==> src/rtl/serdes_pkg.sv <==
// serdes_pkg: shared state encoding and frame helpers for the framed serial link.
package serdes_pkg;
  typedef enum logic [2:0] {IDLE, DATA, PARITY, STOP, BREAK} rx_state_t;
  function automatic int frame_bits(input int width, input bit parity_en);
    return width + 2 + int'(parity_en);
  endfunction
endpackage

==> src/rtl/serial_frame_rx_if.sv <==
// serial_frame_rx_if: serial line in, word handshake and status out.
interface serial_frame_rx_if #(parameter int WIDTH = 8);
  logic             i_data;
  logic             i_ready;
  logic             i_clr;
  logic [WIDTH-1:0] o_data;
  logic             o_valid;
  logic             o_perr;
  logic             o_frame_err;
  logic             o_overrun;
  logic             o_busy;
  modport master (input i_data, i_ready, i_clr,
                  output o_data, o_valid, o_perr, o_frame_err, o_overrun, o_busy);
  modport slave  (output i_data, i_ready, i_clr,
                  input o_data, o_valid, o_perr, o_frame_err, o_overrun, o_busy);
endinterface

==> src/rtl/serial_frame_rx.sv <==
// serial_frame_rx: deframes start/data/parity/stop bits into a one-entry valid/ready word buffer.
module serial_frame_rx
  import serdes_pkg::*;
#(
  parameter int WIDTH     = 8,
  parameter bit PARITY_EN = 1'b1,
  parameter bit IDLE_LVL  = 1'b1
) (
  input logic             i_clk,
  input logic             i_rst_n,
  serial_frame_rx_if.master bus
);
  localparam int CW = $clog2(WIDTH);
  localparam logic [CW-1:0] LAST = CW'(WIDTH - 1);
  rx_state_t        state_q, state_d;
  logic [CW-1:0]    cnt_q, cnt_d;
  logic [WIDTH-1:0] shift_q, shift_d, data_q, data_d;
  logic             par_q, par_d, valid_q, valid_d, perr_q, perr_d;
  logic             ferr_q, ferr_d, ovr_q, ovr_d, good, load, blocked;
  always_comb begin
    state_d = state_q;
    cnt_d   = cnt_q;
    shift_d = shift_q;
    par_d   = par_q;
    good    = 1'b0;
    ferr_d  = 1'b0;
    case (state_q)
      IDLE: if (bus.i_data != IDLE_LVL) begin
        state_d = DATA;
        cnt_d   = '0;
      end
      DATA: begin
        shift_d = {shift_q[WIDTH-2:0], bus.i_data};
        cnt_d   = cnt_q + 1'b1;
        if (cnt_q == LAST) begin
          cnt_d   = '0;
          state_d = PARITY_EN ? PARITY : STOP;
        end
      end
      PARITY: begin
        par_d   = bus.i_data;
        state_d = STOP;
      end
      STOP: begin
        good    = bus.i_data == IDLE_LVL;
        ferr_d  = !good;
        state_d = good ? IDLE : BREAK;
      end
      BREAK: state_d = (bus.i_data == IDLE_LVL) ? IDLE : BREAK;
      default: state_d = IDLE;
    endcase
    // A full buffer that is not being drained this edge drops the new word.
    blocked = valid_q & ~bus.i_ready;
    load    = good & ~blocked;
    valid_d = load | blocked;
    data_d  = load ? shift_q : data_q;
    perr_d  = load ? (PARITY_EN ? (^shift_q ^ par_q) : 1'b0) : perr_q;
    ovr_d   = (good & blocked) | (ovr_q & ~bus.i_clr);
  end
  always_ff @(posedge i_clk or negedge i_rst_n) begin
    if (!i_rst_n) begin
      state_q <= IDLE;
      cnt_q   <= '0;
      shift_q <= '0;
      par_q   <= 1'b0;
      data_q  <= '0;
      valid_q <= 1'b0;
      perr_q  <= 1'b0;
      ferr_q  <= 1'b0;
      ovr_q   <= 1'b0;
    end else begin
      state_q <= state_d;
      cnt_q   <= cnt_d;
      shift_q <= shift_d;
      par_q   <= par_d;
      data_q  <= data_d;
      valid_q <= valid_d;
      perr_q  <= perr_d;
      ferr_q  <= ferr_d;
      ovr_q   <= ovr_d;
    end
  end
  assign bus.o_data      = data_q;
  assign bus.o_valid     = valid_q;
  assign bus.o_perr      = perr_q;
  assign bus.o_frame_err = ferr_q;
  assign bus.o_overrun   = ovr_q;
  assign bus.o_busy      = state_q != IDLE;
endmodule
==> src/flat_wrapper.sv <==
// flat-port wrapper written by rule: the top's interface ports become plain ports
module serial_frame_rx_flat import serdes_pkg::*;
#(
  parameter int WIDTH     = 8,
  parameter bit PARITY_EN = 1'b1,
  parameter bit IDLE_LVL  = 1'b1
)
  (i_clk, i_rst_n, bus_i_data, bus_i_ready, bus_i_clr, bus_o_data, bus_o_valid, bus_o_perr, bus_o_frame_err, bus_o_overrun, bus_o_busy);
  serial_frame_rx_if #(.WIDTH(WIDTH)) bus_i ();
  input logic i_clk;
  input logic i_rst_n;
  input wire logic [$bits(bus_i.i_data)-1:0] bus_i_data;
  input wire logic [$bits(bus_i.i_ready)-1:0] bus_i_ready;
  input wire logic [$bits(bus_i.i_clr)-1:0] bus_i_clr;
  output wire logic [$bits(bus_i.o_data)-1:0] bus_o_data;
  output wire logic [$bits(bus_i.o_valid)-1:0] bus_o_valid;
  output wire logic [$bits(bus_i.o_perr)-1:0] bus_o_perr;
  output wire logic [$bits(bus_i.o_frame_err)-1:0] bus_o_frame_err;
  output wire logic [$bits(bus_i.o_overrun)-1:0] bus_o_overrun;
  output wire logic [$bits(bus_i.o_busy)-1:0] bus_o_busy;
  assign bus_i.i_data = bus_i_data;
  assign bus_i.i_ready = bus_i_ready;
  assign bus_i.i_clr = bus_i_clr;
  assign bus_o_data = bus_i.o_data;
  assign bus_o_valid = bus_i.o_valid;
  assign bus_o_perr = bus_i.o_perr;
  assign bus_o_frame_err = bus_i.o_frame_err;
  assign bus_o_overrun = bus_i.o_overrun;
  assign bus_o_busy = bus_i.o_busy;
  serial_frame_rx #(.WIDTH(WIDTH), .PARITY_EN(PARITY_EN), .IDLE_LVL(IDLE_LVL)) u_core (.i_clk(i_clk), .i_rst_n(i_rst_n), .bus(bus_i));
endmodule
==> config.mk <==
export PLATFORM = ihp-sg13g2
export DESIGN_NAME = serial_frame_rx_flat
export DESIGN_NICKNAME = d
export VERILOG_FILES = /design/src/rtl/serdes_pkg.sv /design/src/rtl/serial_frame_rx_if.sv /design/src/rtl/serial_frame_rx.sv /design/src/flat_wrapper.sv
export SDC_FILE = /design/constraint.sdc
export NUM_CORES = 1
export LEC_CHECK = 0
export BUFFER_PORTS_ARGS = -buffer_cell sg13g2_buf_2
export CAP_MARGIN = 25
export CELL_PAD_IN_SITES_DETAIL_PLACEMENT = 0
export CELL_PAD_IN_SITES_GLOBAL_PLACEMENT = 2
export CORE_MARGIN = 30
export CORE_UTILIZATION = 35
export DETAILED_ROUTE_END_ITERATION = 10
export PLACE_DENSITY_LB_ADDON = 0.1
export SETUP_SLACK_MARGIN = 0.15
export SLEW_MARGIN = 20
export SYNTH_ARGS = -nofsm -noshare
export SYNTH_HDL_FRONTEND = slang
export SYNTH_SLANG_ARGS = --single-unit
==> constraint.sdc <==
create_clock -name i_clk -period 1.4 [get_ports i_clk]
set_input_delay 0 -clock i_clk [delete_from_list [all_inputs] [get_ports i_clk]]
set_output_delay 0 -clock i_clk [all_outputs]
set_load 0.1 [all_outputs]
==> results.cfg, run 1 <==
[placed_design]
dpl_cell_area_um2 = 2300
dp_hpwl_um = 2470
io_buffers = 17
post-place-cells = 117
pre_cts_ws_ns = 0.306
gp_congestion = 0.483

[logic_synthesis]
synthCells = 95
synth_comb_area_leader = multiplexers
synthXorXnorAreaFrac_pct = 5.41
synth-compound-area-share_pct = 5.07
synthSimpleGateAreaFrac_pct = 9.31
yosys_warnings = 1
avgSynthCellArea_um2 = 22.6
syn_area_um2 = 2140
synth-seq-cells = 27
synth.area.mux_share_pct = 14.4
ys_types = 18
synth_nets = 100
ys_seq_area_share_pct = 61.7

[timing]
worst_slew_pin_slew_ns = 0.230
max_slew_margin_pct = 90.8
fmax_mhz = 900
rsz0062_at_grt = false
hold_viol = 0
finClkSkew_ns = 0.00209
drv_slew = 0
fin_crit_ns = 1.11
final.period_utilization_pct = 79.4
layout_setup_ws_ns = 0.289
drv_fanout = 0
whs_ns = 0.0290
tns_ns = 0
setup_viol = 0

[worst_setup_path]
slowest_delay_ns = 0.23
cp_num_cells = 5
cp-endpoint = u_core.bus.o_data[5]$_DFFE_PN0P_
critPathLaunchType = register
r2r-end = u_core.bus.o_data[5]$_DFFE_PN0P_
cp_top_family = simple AND/OR/NAND/NOR gates
r2r_cells = 5
worstPathCellList = nor2b_2, nand3_1, nor2b_2, buf_2, mux2_1
crit_path_max_fanout = 8
critPathArrivalTime_ns = 1.20
rrSetupSlack_ns = 0.29
cp_slowest_cell = dfrbpq_1
rr_startpoint = u_core.state_q[1]$_DFFE_PN0P_
cp-end-kind = register
critPathLaunch = u_core.state_q[1]$_DFFE_PN0P_
critical_path_required_ns = 1.48
criticalPathCategory = reg2reg
cp_num_buf_inv = 1
crit_top_cell = nor2b_2

[global_route]
grt_pass1_vias = 812
antenna_found_initial = 0
grt_overflow = 0
grt_max_degree = 9
grt_first_pass_wirelength_um = 5100
grt.total_usage_pct = 2.45

[floorplan]
fp.dieH_um = 138
start_util_pct = 36.5
dieWidth_um = 138
taps = 0
num_rows = 20
top_level_ports = 18
dieArea_um2 = 19100
coreArea_um2 = 5880

[layout]
final_nets = 131
syn_to_final_growth_pct = 12.4
n_antenna_cell = 0
fin_cells = 125
drive_gt1_share_pct = 20.8
stdcell_area_um2 = 2410

[detailed_routing]
metal4WireLength_um = 0
drt_first_pass_iters = 3
dr_wl_metal3_um = 1430
drt_iter0_markers = 25
wl_metal2_um = 1830
route.detailed.drc = 0
post_drt_wl_per_cell_um = 26.0
viasPerCell = 5.75
finalWirelength_um = 3250
route.vias.total = 719
ant_nets = 0

[power_and_ir_drop]
p_comb_share_pct = 38.4
power.share.switching_pct = 33.8
ir_drop_uv = 3790
p_seq_share_pct = 52.1
power_density_nw_per_um2 = 1310
clkPwrFrac_pct = 9.5
power.internal_w = 0.00209
p_switching_w = 0.00107
p_leak_nw = 230

[clocking]
htreeDepth = 2
cts_root_buffer = buf_4
cts_resized = 0
clk_latency_ns = 0.20
clkSinkCount = 27
tritoncts = built
numCtsBuffers = 5
cts.clk_slew.worst_paths_ns = 0.05
cts_buffer_depth = 2

[worst_hold_path]
hold_path.class = in2reg

[run_status]
status = completed

[run]
cap_viol_max_count = 0
synthesized netlist by cell type (all sizes together):
cell type	instances	share of area [%]
a21oi	2	0.85
a221oi	1	0.68
a22oi	2	1.0
and2	1	0.42
buf	3	2.9
dfrbpq	27	62
inv	5	1.3
mux2	17	14
nand2	10	3.4
nand2b	4	1.7
nand3	2	0.85
nor2	4	1.4
nor2b	2	1.2
nor3	1	0.42
o21ai	6	2.5
xnor2	6	4.1
xor2	2	1.4
flip-flops by register name (all words and copies together), names as in the netlist:
register,flops
u_core.bus.o_data,8
u_core.par_q,1
u_core.bus.o_perr,1
u_core.cnt_q,3
u_core.bus.o_overrun,1
u_core.shift_q,8
u_core.bus.o_valid,1
u_core.bus.o_frame_err,1
u_core.state_q,3
cell type report:
| class | instances | area, um^2 |
|---|---|---|
| inverters | 5 | 27.2 |
| clock buffers | 5 | 72.6 |
| flip-flops and latches | 27 | 1320 |
| fillers | 358 | 3470 |
| repair buffers | 27 | 249 |
| multi-input cells | 60 | 733 |
| clock inverters | 1 | 5.44 |
routing by layer:
metal	part of all wire [%]	track usage, %	up-vias
Metal3	44	3.89	0
Metal2	56	6.14	313
Metal1	-	-	406
Metal4	0	0	0
Metal5	0	0	-
stage by stage:
step	total power (W)	utilization, %
floorplan	0.00268	-
global placement	0.00289	39.1
detailed placement	0.00289	39.1
CTS	0.00319	41.0
global route	0.00331	41.0
finish	0.00316	41.0
worst min path at each step:
| stage | slack [ns] | end | cells after the start | from |
|---|---|---|---|---|
| after global routing | 0.03 | u_core.bus.o_valid$_DFF_PN0_ | 3 | bus_i_ready |
| final | 0.03 | u_core.bus.o_valid$_DFF_PN0_ | 3 | bus_i_ready |
| after floorplan | 0.05 | u_core.state_q[2]$_DFFE_PN0P_ | 1 | bus_i_data |
| after CTS | 0.02 | u_core.bus.o_valid$_DFF_PN0_ | 3 | bus_i_ready |
| after detailed placement | 0.17 | u_core.state_q[2]$_DFFE_PN0P_ | 2 | bus_i_data |
| after global placement | 0.17 | u_core.state_q[2]$_DFFE_PN0P_ | 2 | bus_i_data |
cell usage in the layout, fill, tap and decap left out:
| cell | Yosys | routed |
|---|---|---|
| nand3_1 | 2 | 2 |
| mux2_1 | 17 | 17 |
| dlygate4sd3_1 | 0 | 2 |
| dfrbpq_1 | 27 | 27 |
| a221oi_1 | 1 | 1 |
| xor2_1 | 2 | 2 |
| buf_4 | 1 | 5 |
| nor2b_2 | 2 | 2 |
| inv_1 | 5 | 6 |
| xnor2_1 | 6 | 6 |
| and2_1 | 1 | 1 |
| buf_1 | 0 | 6 |
| nor3_1 | 1 | 1 |
| o21ai_1 | 6 | 6 |
| buf_2 | 0 | 19 |
| nor2_1 | 4 | 4 |
| a22oi_1 | 2 | 2 |
| nand2b_1 | 4 | 4 |
| nand2_1 | 10 | 10 |
| a21oi_1 | 2 | 2 |
power by group through the flow:
| stage | clock (W) | combinational, W | sequential, W |
|---|---|---|---|
| global route | 0.000331 | 0.00130 | 0.00168 |
| finish | 0.000300 | 0.00121 | 0.00165 |
| CTS | 0.000312 | 0.00123 | 0.00165 |
| floorplan | 0 | 0.000640 | 0.00204 |
| detailed placement | 0 | 0.00122 | 0.00167 |
| global placement | 0 | 0.00122 | 0.00166 |
repair_timing:
| action | 4_1_cts | 5_1_grt |
|---|---|---|
| setup buffers | 0 | 0 |
| endpoints found under the hold margin | 4 | 0 |
| hold buffers | 2 | 0 |
worst min-delay path, delay by kind of cell:
kind          cells  cell delay (ns)
buf+inv           1             0.05
simple gates      2             0.14
cells by family (layout without fill, tap and decap cells):
family,count (synthesis),after routing
DFF,27,27
and+or+nand+nor,24,24
muxes,17,17
AOI/OAI and AO/OA,11,11
xor gates and xnor gates,8,8
buffers and inverters,8,38
No activity file was read; power rests on OpenSTA's default activity.
==> run 2: changes to the inputs <==
--- a/config.mk
+++ b/config.mk
@@ -5,6 +5,7 @@
 export SDC_FILE = /design/constraint.sdc
 export NUM_CORES = 1
 export LEC_CHECK = 0
+export ABC_AREA = 1
 export BUFFER_PORTS_ARGS = -buffer_cell sg13g2_buf_2
 export CAP_MARGIN = 25
 export CELL_PAD_IN_SITES_DETAIL_PLACEMENT = 0
==> constraint.sdc (replaced) <==
create_clock -name i_clk -period 1.1 [get_ports i_clk]
set_input_delay 0 -clock i_clk [delete_from_list [all_inputs] [get_ports i_clk]]
set_output_delay 0 -clock i_clk [all_outputs]
set_load 0.1 [all_outputs]
==> run 2 against run 1 <==
  * Setup slack got worse by 0.074 ns
  * First-iteration DRC count fell by 8.0%
  * Register-to-register slack lost 0.07 ns
  * Fmax rose by 26%
  * Sequential power rose by 25%
  * Cell area is 4.3% higher
  * Sequential cell count is the same
  * Wire length rose by 9.3%
  * Synthesized cell count is 35% higher
==> results.cfg, run 2 <==
[worst_setup_path]
cp_num_cells = 6
critical_path_required_ns = 1.19
cp_top_family = simple AND/OR/NAND/NOR gates
crit_path_max_fanout = 4
criticalPathCategory = reg2reg
slowest_delay_ns = 0.20
critPathArrivalTime_ns = 0.97
cp-end-kind = register
cp_slowest_cell = dfrbpq_2
r2r_cells = 6
rrSetupSlack_ns = 0.22
cp_num_buf_inv = 2
worstPathCellList = inv_4, nand3_1, nor2_2, nand2_2, buf_1, mux2_2
critPathLaunchType = register

[power_and_ir_drop]
p_leak_nw = 224
ir_drop_uv = 4560
power_density_nw_per_um2 = 1630

[clocking]
cts.clk_slew.worst_paths_ns = 0.05
cts_root_buffer = buf_4
htreeDepth = 2
clkSinkCount = 27
cts_buffer_depth = 2
clk_latency_ns = 0.20
numCtsBuffers = 5
tritoncts = built

[detailed_routing]
route.detailed.drc = 0
route.vias.total = 882
viasPerCell = 5.41
post_drt_wl_per_cell_um = 21.8
drt_iter0_markers = 23
metal4WireLength_um = 0
ant_nets = 0
finalWirelength_um = 3560
dr_wl_metal3_um = 1510
wl_metal2_um = 2040
drt_first_pass_iters = 4

[logic_synthesis]
synthTopCellsByArea = dfrbpq_1 61%, nand2_1 10%, o21ai_1 8.8%
synth-seq-cells = 27
synth_most_common_cell = nand2_1
yosys_warnings = 1
yosysTopAreaCellShare_pct = 61.0
synth_common_cells = 31 x nand2_1, 27 x dfrbpq_1, 21 x o21ai_1, 18 x inv_1
synthCells = 128
syn_area_um2 = 2170
avgSynthCellArea_um2 = 16.9
synth.largest_area_cell = dfrbpq_1
synth_nets = 133
ys_seq_area_share_pct = 61.0
ys_types = 19
yosys_most_used_dff = dfrbpq_1

[floorplan]
start_util_pct = 36.7
dieWidth_um = 139
coreArea_um2 = 5910
top_level_ports = 18
dieArea_um2 = 19200
taps = 0
num_rows = 20
fp.dieH_um = 139

[placed_design]
post-place-cells = 150
gp_congestion = 0.484
pre_cts_ws_ns = 0.134
dp_hpwl_um = 2700
io_buffers = 17
dpl_cell_area_um2 = 2360

[timing]
hold_viol = 0
fin_crit_ns = 0.885
layout_setup_ws_ns = 0.215
drv_slew = 0
setup_viol = 0
max_slew_margin_pct = 91.2
fmax_mhz = 1130
tns_ns = 0
finClkSkew_ns = 0.00661
rsz0062_at_grt = true
drv_fanout = 0
worst_slew_pin_slew_ns = 0.221
final.period_utilization_pct = 80.5

[layout]
n_antenna_cell = 0
layout_commonest_cell = nand2_1
syn_to_final_growth_pct = 15.9
fill_cells = 367
fin_cells = 163
final_cell_mix = 30 x nand2_1, 22 x dfrbpq_1, 21 x o21ai_1, 18 x inv_1, 18 x buf_2
stdcell_area_um2 = 2510
drive_gt1_share_pct = 22.7
final_nets = 167

[global_route]
grt_max_degree = 9
grt_pass1_vias = 922
grt.total_usage_pct = 2.58
antenna_found_initial = 0
grt_overflow = 0
grt_first_pass_wirelength_um = 5520

[run]
cap_viol_max_count = 0

[worst_hold_path]
hold_path.class = in2async

[run_status]
status = completed
[run 2: layout make-up]
type	instances	area, um^2	area share, %
Clock buffer	7	87.1	3.47
Inverter	19	111	4.40
Sequential cell	27	1330	53.0
Timing Repair Buffer	29	269	10.7
Multi-Input combinational cell	80	709	28.2
Clock inverter	1	5.44	0.217
[run 2: worst reg2reg max path: stages, from the launching register on]
cell and delay (ns):
dfrbpq_2 0.20, inv_4 0.03, nand3_1 0.13, nor2_2 0.09
nand2_2 0.09, buf_1 0.09, mux2_2 0.14
[run 2: layer usage]
layer   up-vias  track usage, %  part of all wire, %
Metal4        0               0                    0
Metal1      496               -                    -
Metal2      386            6.21                   57
Metal3        0            4.33                   43
Metal5        -               0                    0
[run 2: worst paths after layout]
check                                                  from                                to
max reg2reg                   u_core.state_q[2]$_DFFE_PN0P_  u_core.bus.o_data[7]$_DFFE_PN0P_
min reg2reg                u_core.bus.o_data[2]$_DFFE_PN0P_  u_core.bus.o_data[2]$_DFFE_PN0P_
max                           u_core.state_q[2]$_DFFE_PN0P_  u_core.bus.o_data[7]$_DFFE_PN0P_
min in group i_clk                              bus_i_ready      u_core.bus.o_valid$_DFF_PN0_
max in group asynchronous                           i_rst_n  u_core.bus.o_data[6]$_DFFE_PN0P_
min                                                 i_rst_n       u_core.cnt_q[1]$_DFFE_PN0P_
[run 2: through the flow]
step / hold WS [ns] / util (%) / power, W
after floorplan: 0.0633 / - / 0.00335
after global placement: 0.138 / 39.8 / 0.00370
after detailed placement: 0.145 / 39.8 / 0.00371
after CTS: 0.0287 / 42.3 / 0.00413
after global routing: 0.0273 / 42.5 / 0.00434
final: 0.0286 / 42.5 / 0.00410
[run 2: logic make-up after synthesis]
group,after synthesis,synth area share (%)
DFF,27,61.0
AOI/OAI and AO/OA,26,11.0
muxes,1,0.921
buffers and inverters,21,6.44
xor gates and xnor gates,4,2.68
and+or+nand+nor,49,17.9
[run 2: timing repair]
item	CTS	global route
gates resized for setup	0	6
hold buffers	2	0
endpoints found under the setup margin	6	7
endpoints found under the hold margin	2	0
setup buffers	3	0
pin swaps	1	1
[run 2: power breakdown]
group / switching, W / internal [W]
Combinational: 0.00118 / 0.000442
Sequential: 0.000162 / 0.00191
Clock: 0.000213 / 0.000191
Total: 0.00155 / 0.00254
==> run 3: changes to the inputs <==
--- a/config.mk
+++ b/config.mk
@@ -5,7 +5,7 @@
 export SDC_FILE = /design/constraint.sdc
 export NUM_CORES = 1
 export LEC_CHECK = 0
-export ABC_AREA = 1
+export ABC_AREA = 0
 export BUFFER_PORTS_ARGS = -buffer_cell sg13g2_buf_2
 export CAP_MARGIN = 25
 export CELL_PAD_IN_SITES_DETAIL_PLACEMENT = 0
==> constraint.sdc (replaced) <==
create_clock -name i_clk -period 0.8 [get_ports i_clk]
set_input_delay 0 -clock i_clk [delete_from_list [all_inputs] [get_ports i_clk]]
set_output_delay 0 -clock i_clk [all_outputs]
set_load 0.1 [all_outputs]
==> run 3 against run 2 <==
  * The flow now finishes with violations (setup timing)
  * Wire length shrank 3.3%
  * Cell count shrank 6.7%
  * Cell area grew 9.2%
  * Core utilization grew 4.2 points
  * Die area shrank 0.61%
  * Critical endpoint is now u_core.bus.o_overrun$_DFF_PN0_
  * Largest cell class unchanged
  * Highest routed layer is now Metal4
==> results.cfg, run 3 (synthesized netlist as in run 1, its figures left out) <==
[timing]
worst_slew_pin_slew_ns = 0.217
layout_setup_ws_ns = -0.0890
hold_viol = 0
fmax_mhz = 1120
tns_ns = -1.21
max_slew_margin_pct = 91.4
rsz0062_at_grt = true
fin_crit_ns = 0.889
setup_viol = 22
final.period_utilization_pct = 111
drv_fanout = 0
drv_slew = 0
finClkSkew_ns = 0.00791

[global_route]
grt_max_degree = 9
grt_pass1_vias = 904
grt.total_usage_pct = 2.57
grt_overflow = 0
antenna_found_initial = 0
grt_first_pass_wirelength_um = 5430

[detailed_routing]
route.detailed.drc = 0
post_drt_wl_per_cell_um = 22.6
finalWirelength_um = 3440
metal4WireLength_um = 3
route.vias.total = 806
drt_iter0_markers = 26
drt_first_pass_iters = 4
ant_nets = 0
viasPerCell = 5.30
wl_metal2_um = 1940
dr_wl_metal3_um = 1490

[clocking]
tritoncts = built
clkSinkCount = 27
clk_latency_ns = 0.20
cts.clk_slew.worst_paths_ns = 0.05
cts_root_buffer = buf_4
numCtsBuffers = 5
htreeDepth = 2
cts_buffer_depth = 2

[floorplan]
top_level_ports = 18
start_util_pct = 36.5
taps = 0
dieWidth_um = 138
dieArea_um2 = 19100
num_rows = 20
fp.dieH_um = 138
coreArea_um2 = 5880

[worst_setup_path]
critPathLaunchType = register
critical_path_required_ns = 0.87
critPathArrivalTime_ns = 0.96
criticalPathCategory = reg2reg
crit_path_max_fanout = 2
cp-end-kind = register

[placed_design]
dp_hpwl_um = 2580
gp_congestion = 0.483
post-place-cells = 134
io_buffers = 17
dpl_cell_area_um2 = 2460

[layout]
layout_commonest_cell = buf_1
utilization_pct = 46.7
final_nets = 156
drive_gt1_share_pct = 34.9
fin_cells = 152
stdcell_area_um2 = 2740
n_antenna_cell = 0
final_cell_mix = 24 x buf_1, 21 x dfrbpq_1, 20 x buf_2, 17 x mux2_1, 11 x buf_4
syn_to_final_growth_pct = 27.9

[run]
cap_viol_max_count = 0

[power_and_ir_drop]
power_density_nw_per_um2 = 2160
finalPower_w = 0.00592
p_leak_nw = 213
ir_drop_uv = 22600

[run_status]
violations = setup timing
status = complete, but fails checks

[worst_hold_path]
hold_path.class = in2reg
==> run 3: final cells by class <==
cell class / count / area, um^2
fillers: 353 / 3140
flip-flops and latches: 27 / 1330
multi-input cells: 60 / 773
clock buffers: 7 / 87.1
inverters: 5 / 29.0
clock inverters: 1 / 5.44
repair buffers: 52 / 515
==> run 3: what timing repair did <==
item / 4_1_cts / 5_1_grt
gates resized for setup: 12 / 14
pin swaps: 4 / 5
setup buffers: 7 / 2
setup endpoints to repair: 27 / 32
hold buffers: 1 / 0
endpoints found under the hold margin: 1 / 0
==> run 3: routing by layer <==
metal,share of wire (%),vias up,track usage [%]
Metal1,-,454,-
Metal2,56,350,6.02
Metal3,43,2,4.42
Metal4,0.087,0,0
Metal5,0,-,0
==> run 3: worst paths after layout <==
| path | startpoint | endpoint | slack [ns] | cells past startpoint |
|---|---|---|---|---|
| min reg2reg | u_core.bus.o_overrun$_DFF_PN0_ | u_core.bus.o_overrun$_DFF_PN0_ | 0.29 | 2 |
| max in group asynchronous | i_rst_n | u_core.bus.o_data[7]$_DFFE_PN0P_ | 0.56 | 2 |
| max reg2reg | u_core.state_q[1]$_DFFE_PN0P_ | u_core.bus.o_overrun$_DFF_PN0_ | -0.09 | 7 |
| max | u_core.state_q[1]$_DFFE_PN0P_ | u_core.bus.o_overrun$_DFF_PN0_ | -0.09 | 7 |
| min | bus_i_data | u_core.shift_q[0]$_DFFE_PN0P_ | 0.02 | 3 |
| min in group asynchronous | i_rst_n | u_core.state_q[2]$_DFFE_PN0P_ | 0.04 | 1 |
==> run 3: worst max-delay path, stage by stage (launching register included) <==
cell and delay [ns]:
dfrbpq_2 0.19, nor2b_2 0.10, nand3_1 0.11, buf_1 0.10
buf_1 0.06, buf_1 0.06, buf_2 0.07, o21ai_1 0.07
==> run 3: where the power goes <==
part | internal, W | switching [W] | total (W)
Sequential | 0.00262 | 0.000199 | 0.00282
Clock | 0.000263 | 0.000285 | 0.000548
Combinational | 0.00108 | 0.00147 | 0.00255
==> run 3: metrics by stage <==
step | hold slack, ns | setup WS [ns]
2_1_floorplan | 0.0527 | -0.0898
5_1_grt | 0.0273 | -0.145
3_5_place_dp | 0.193 | -0.0962
3_3_place_gp | 0.196 | -0.0664
4_1_cts | 0.0104 | -0.0910
6_report | 0.0183 | -0.0890
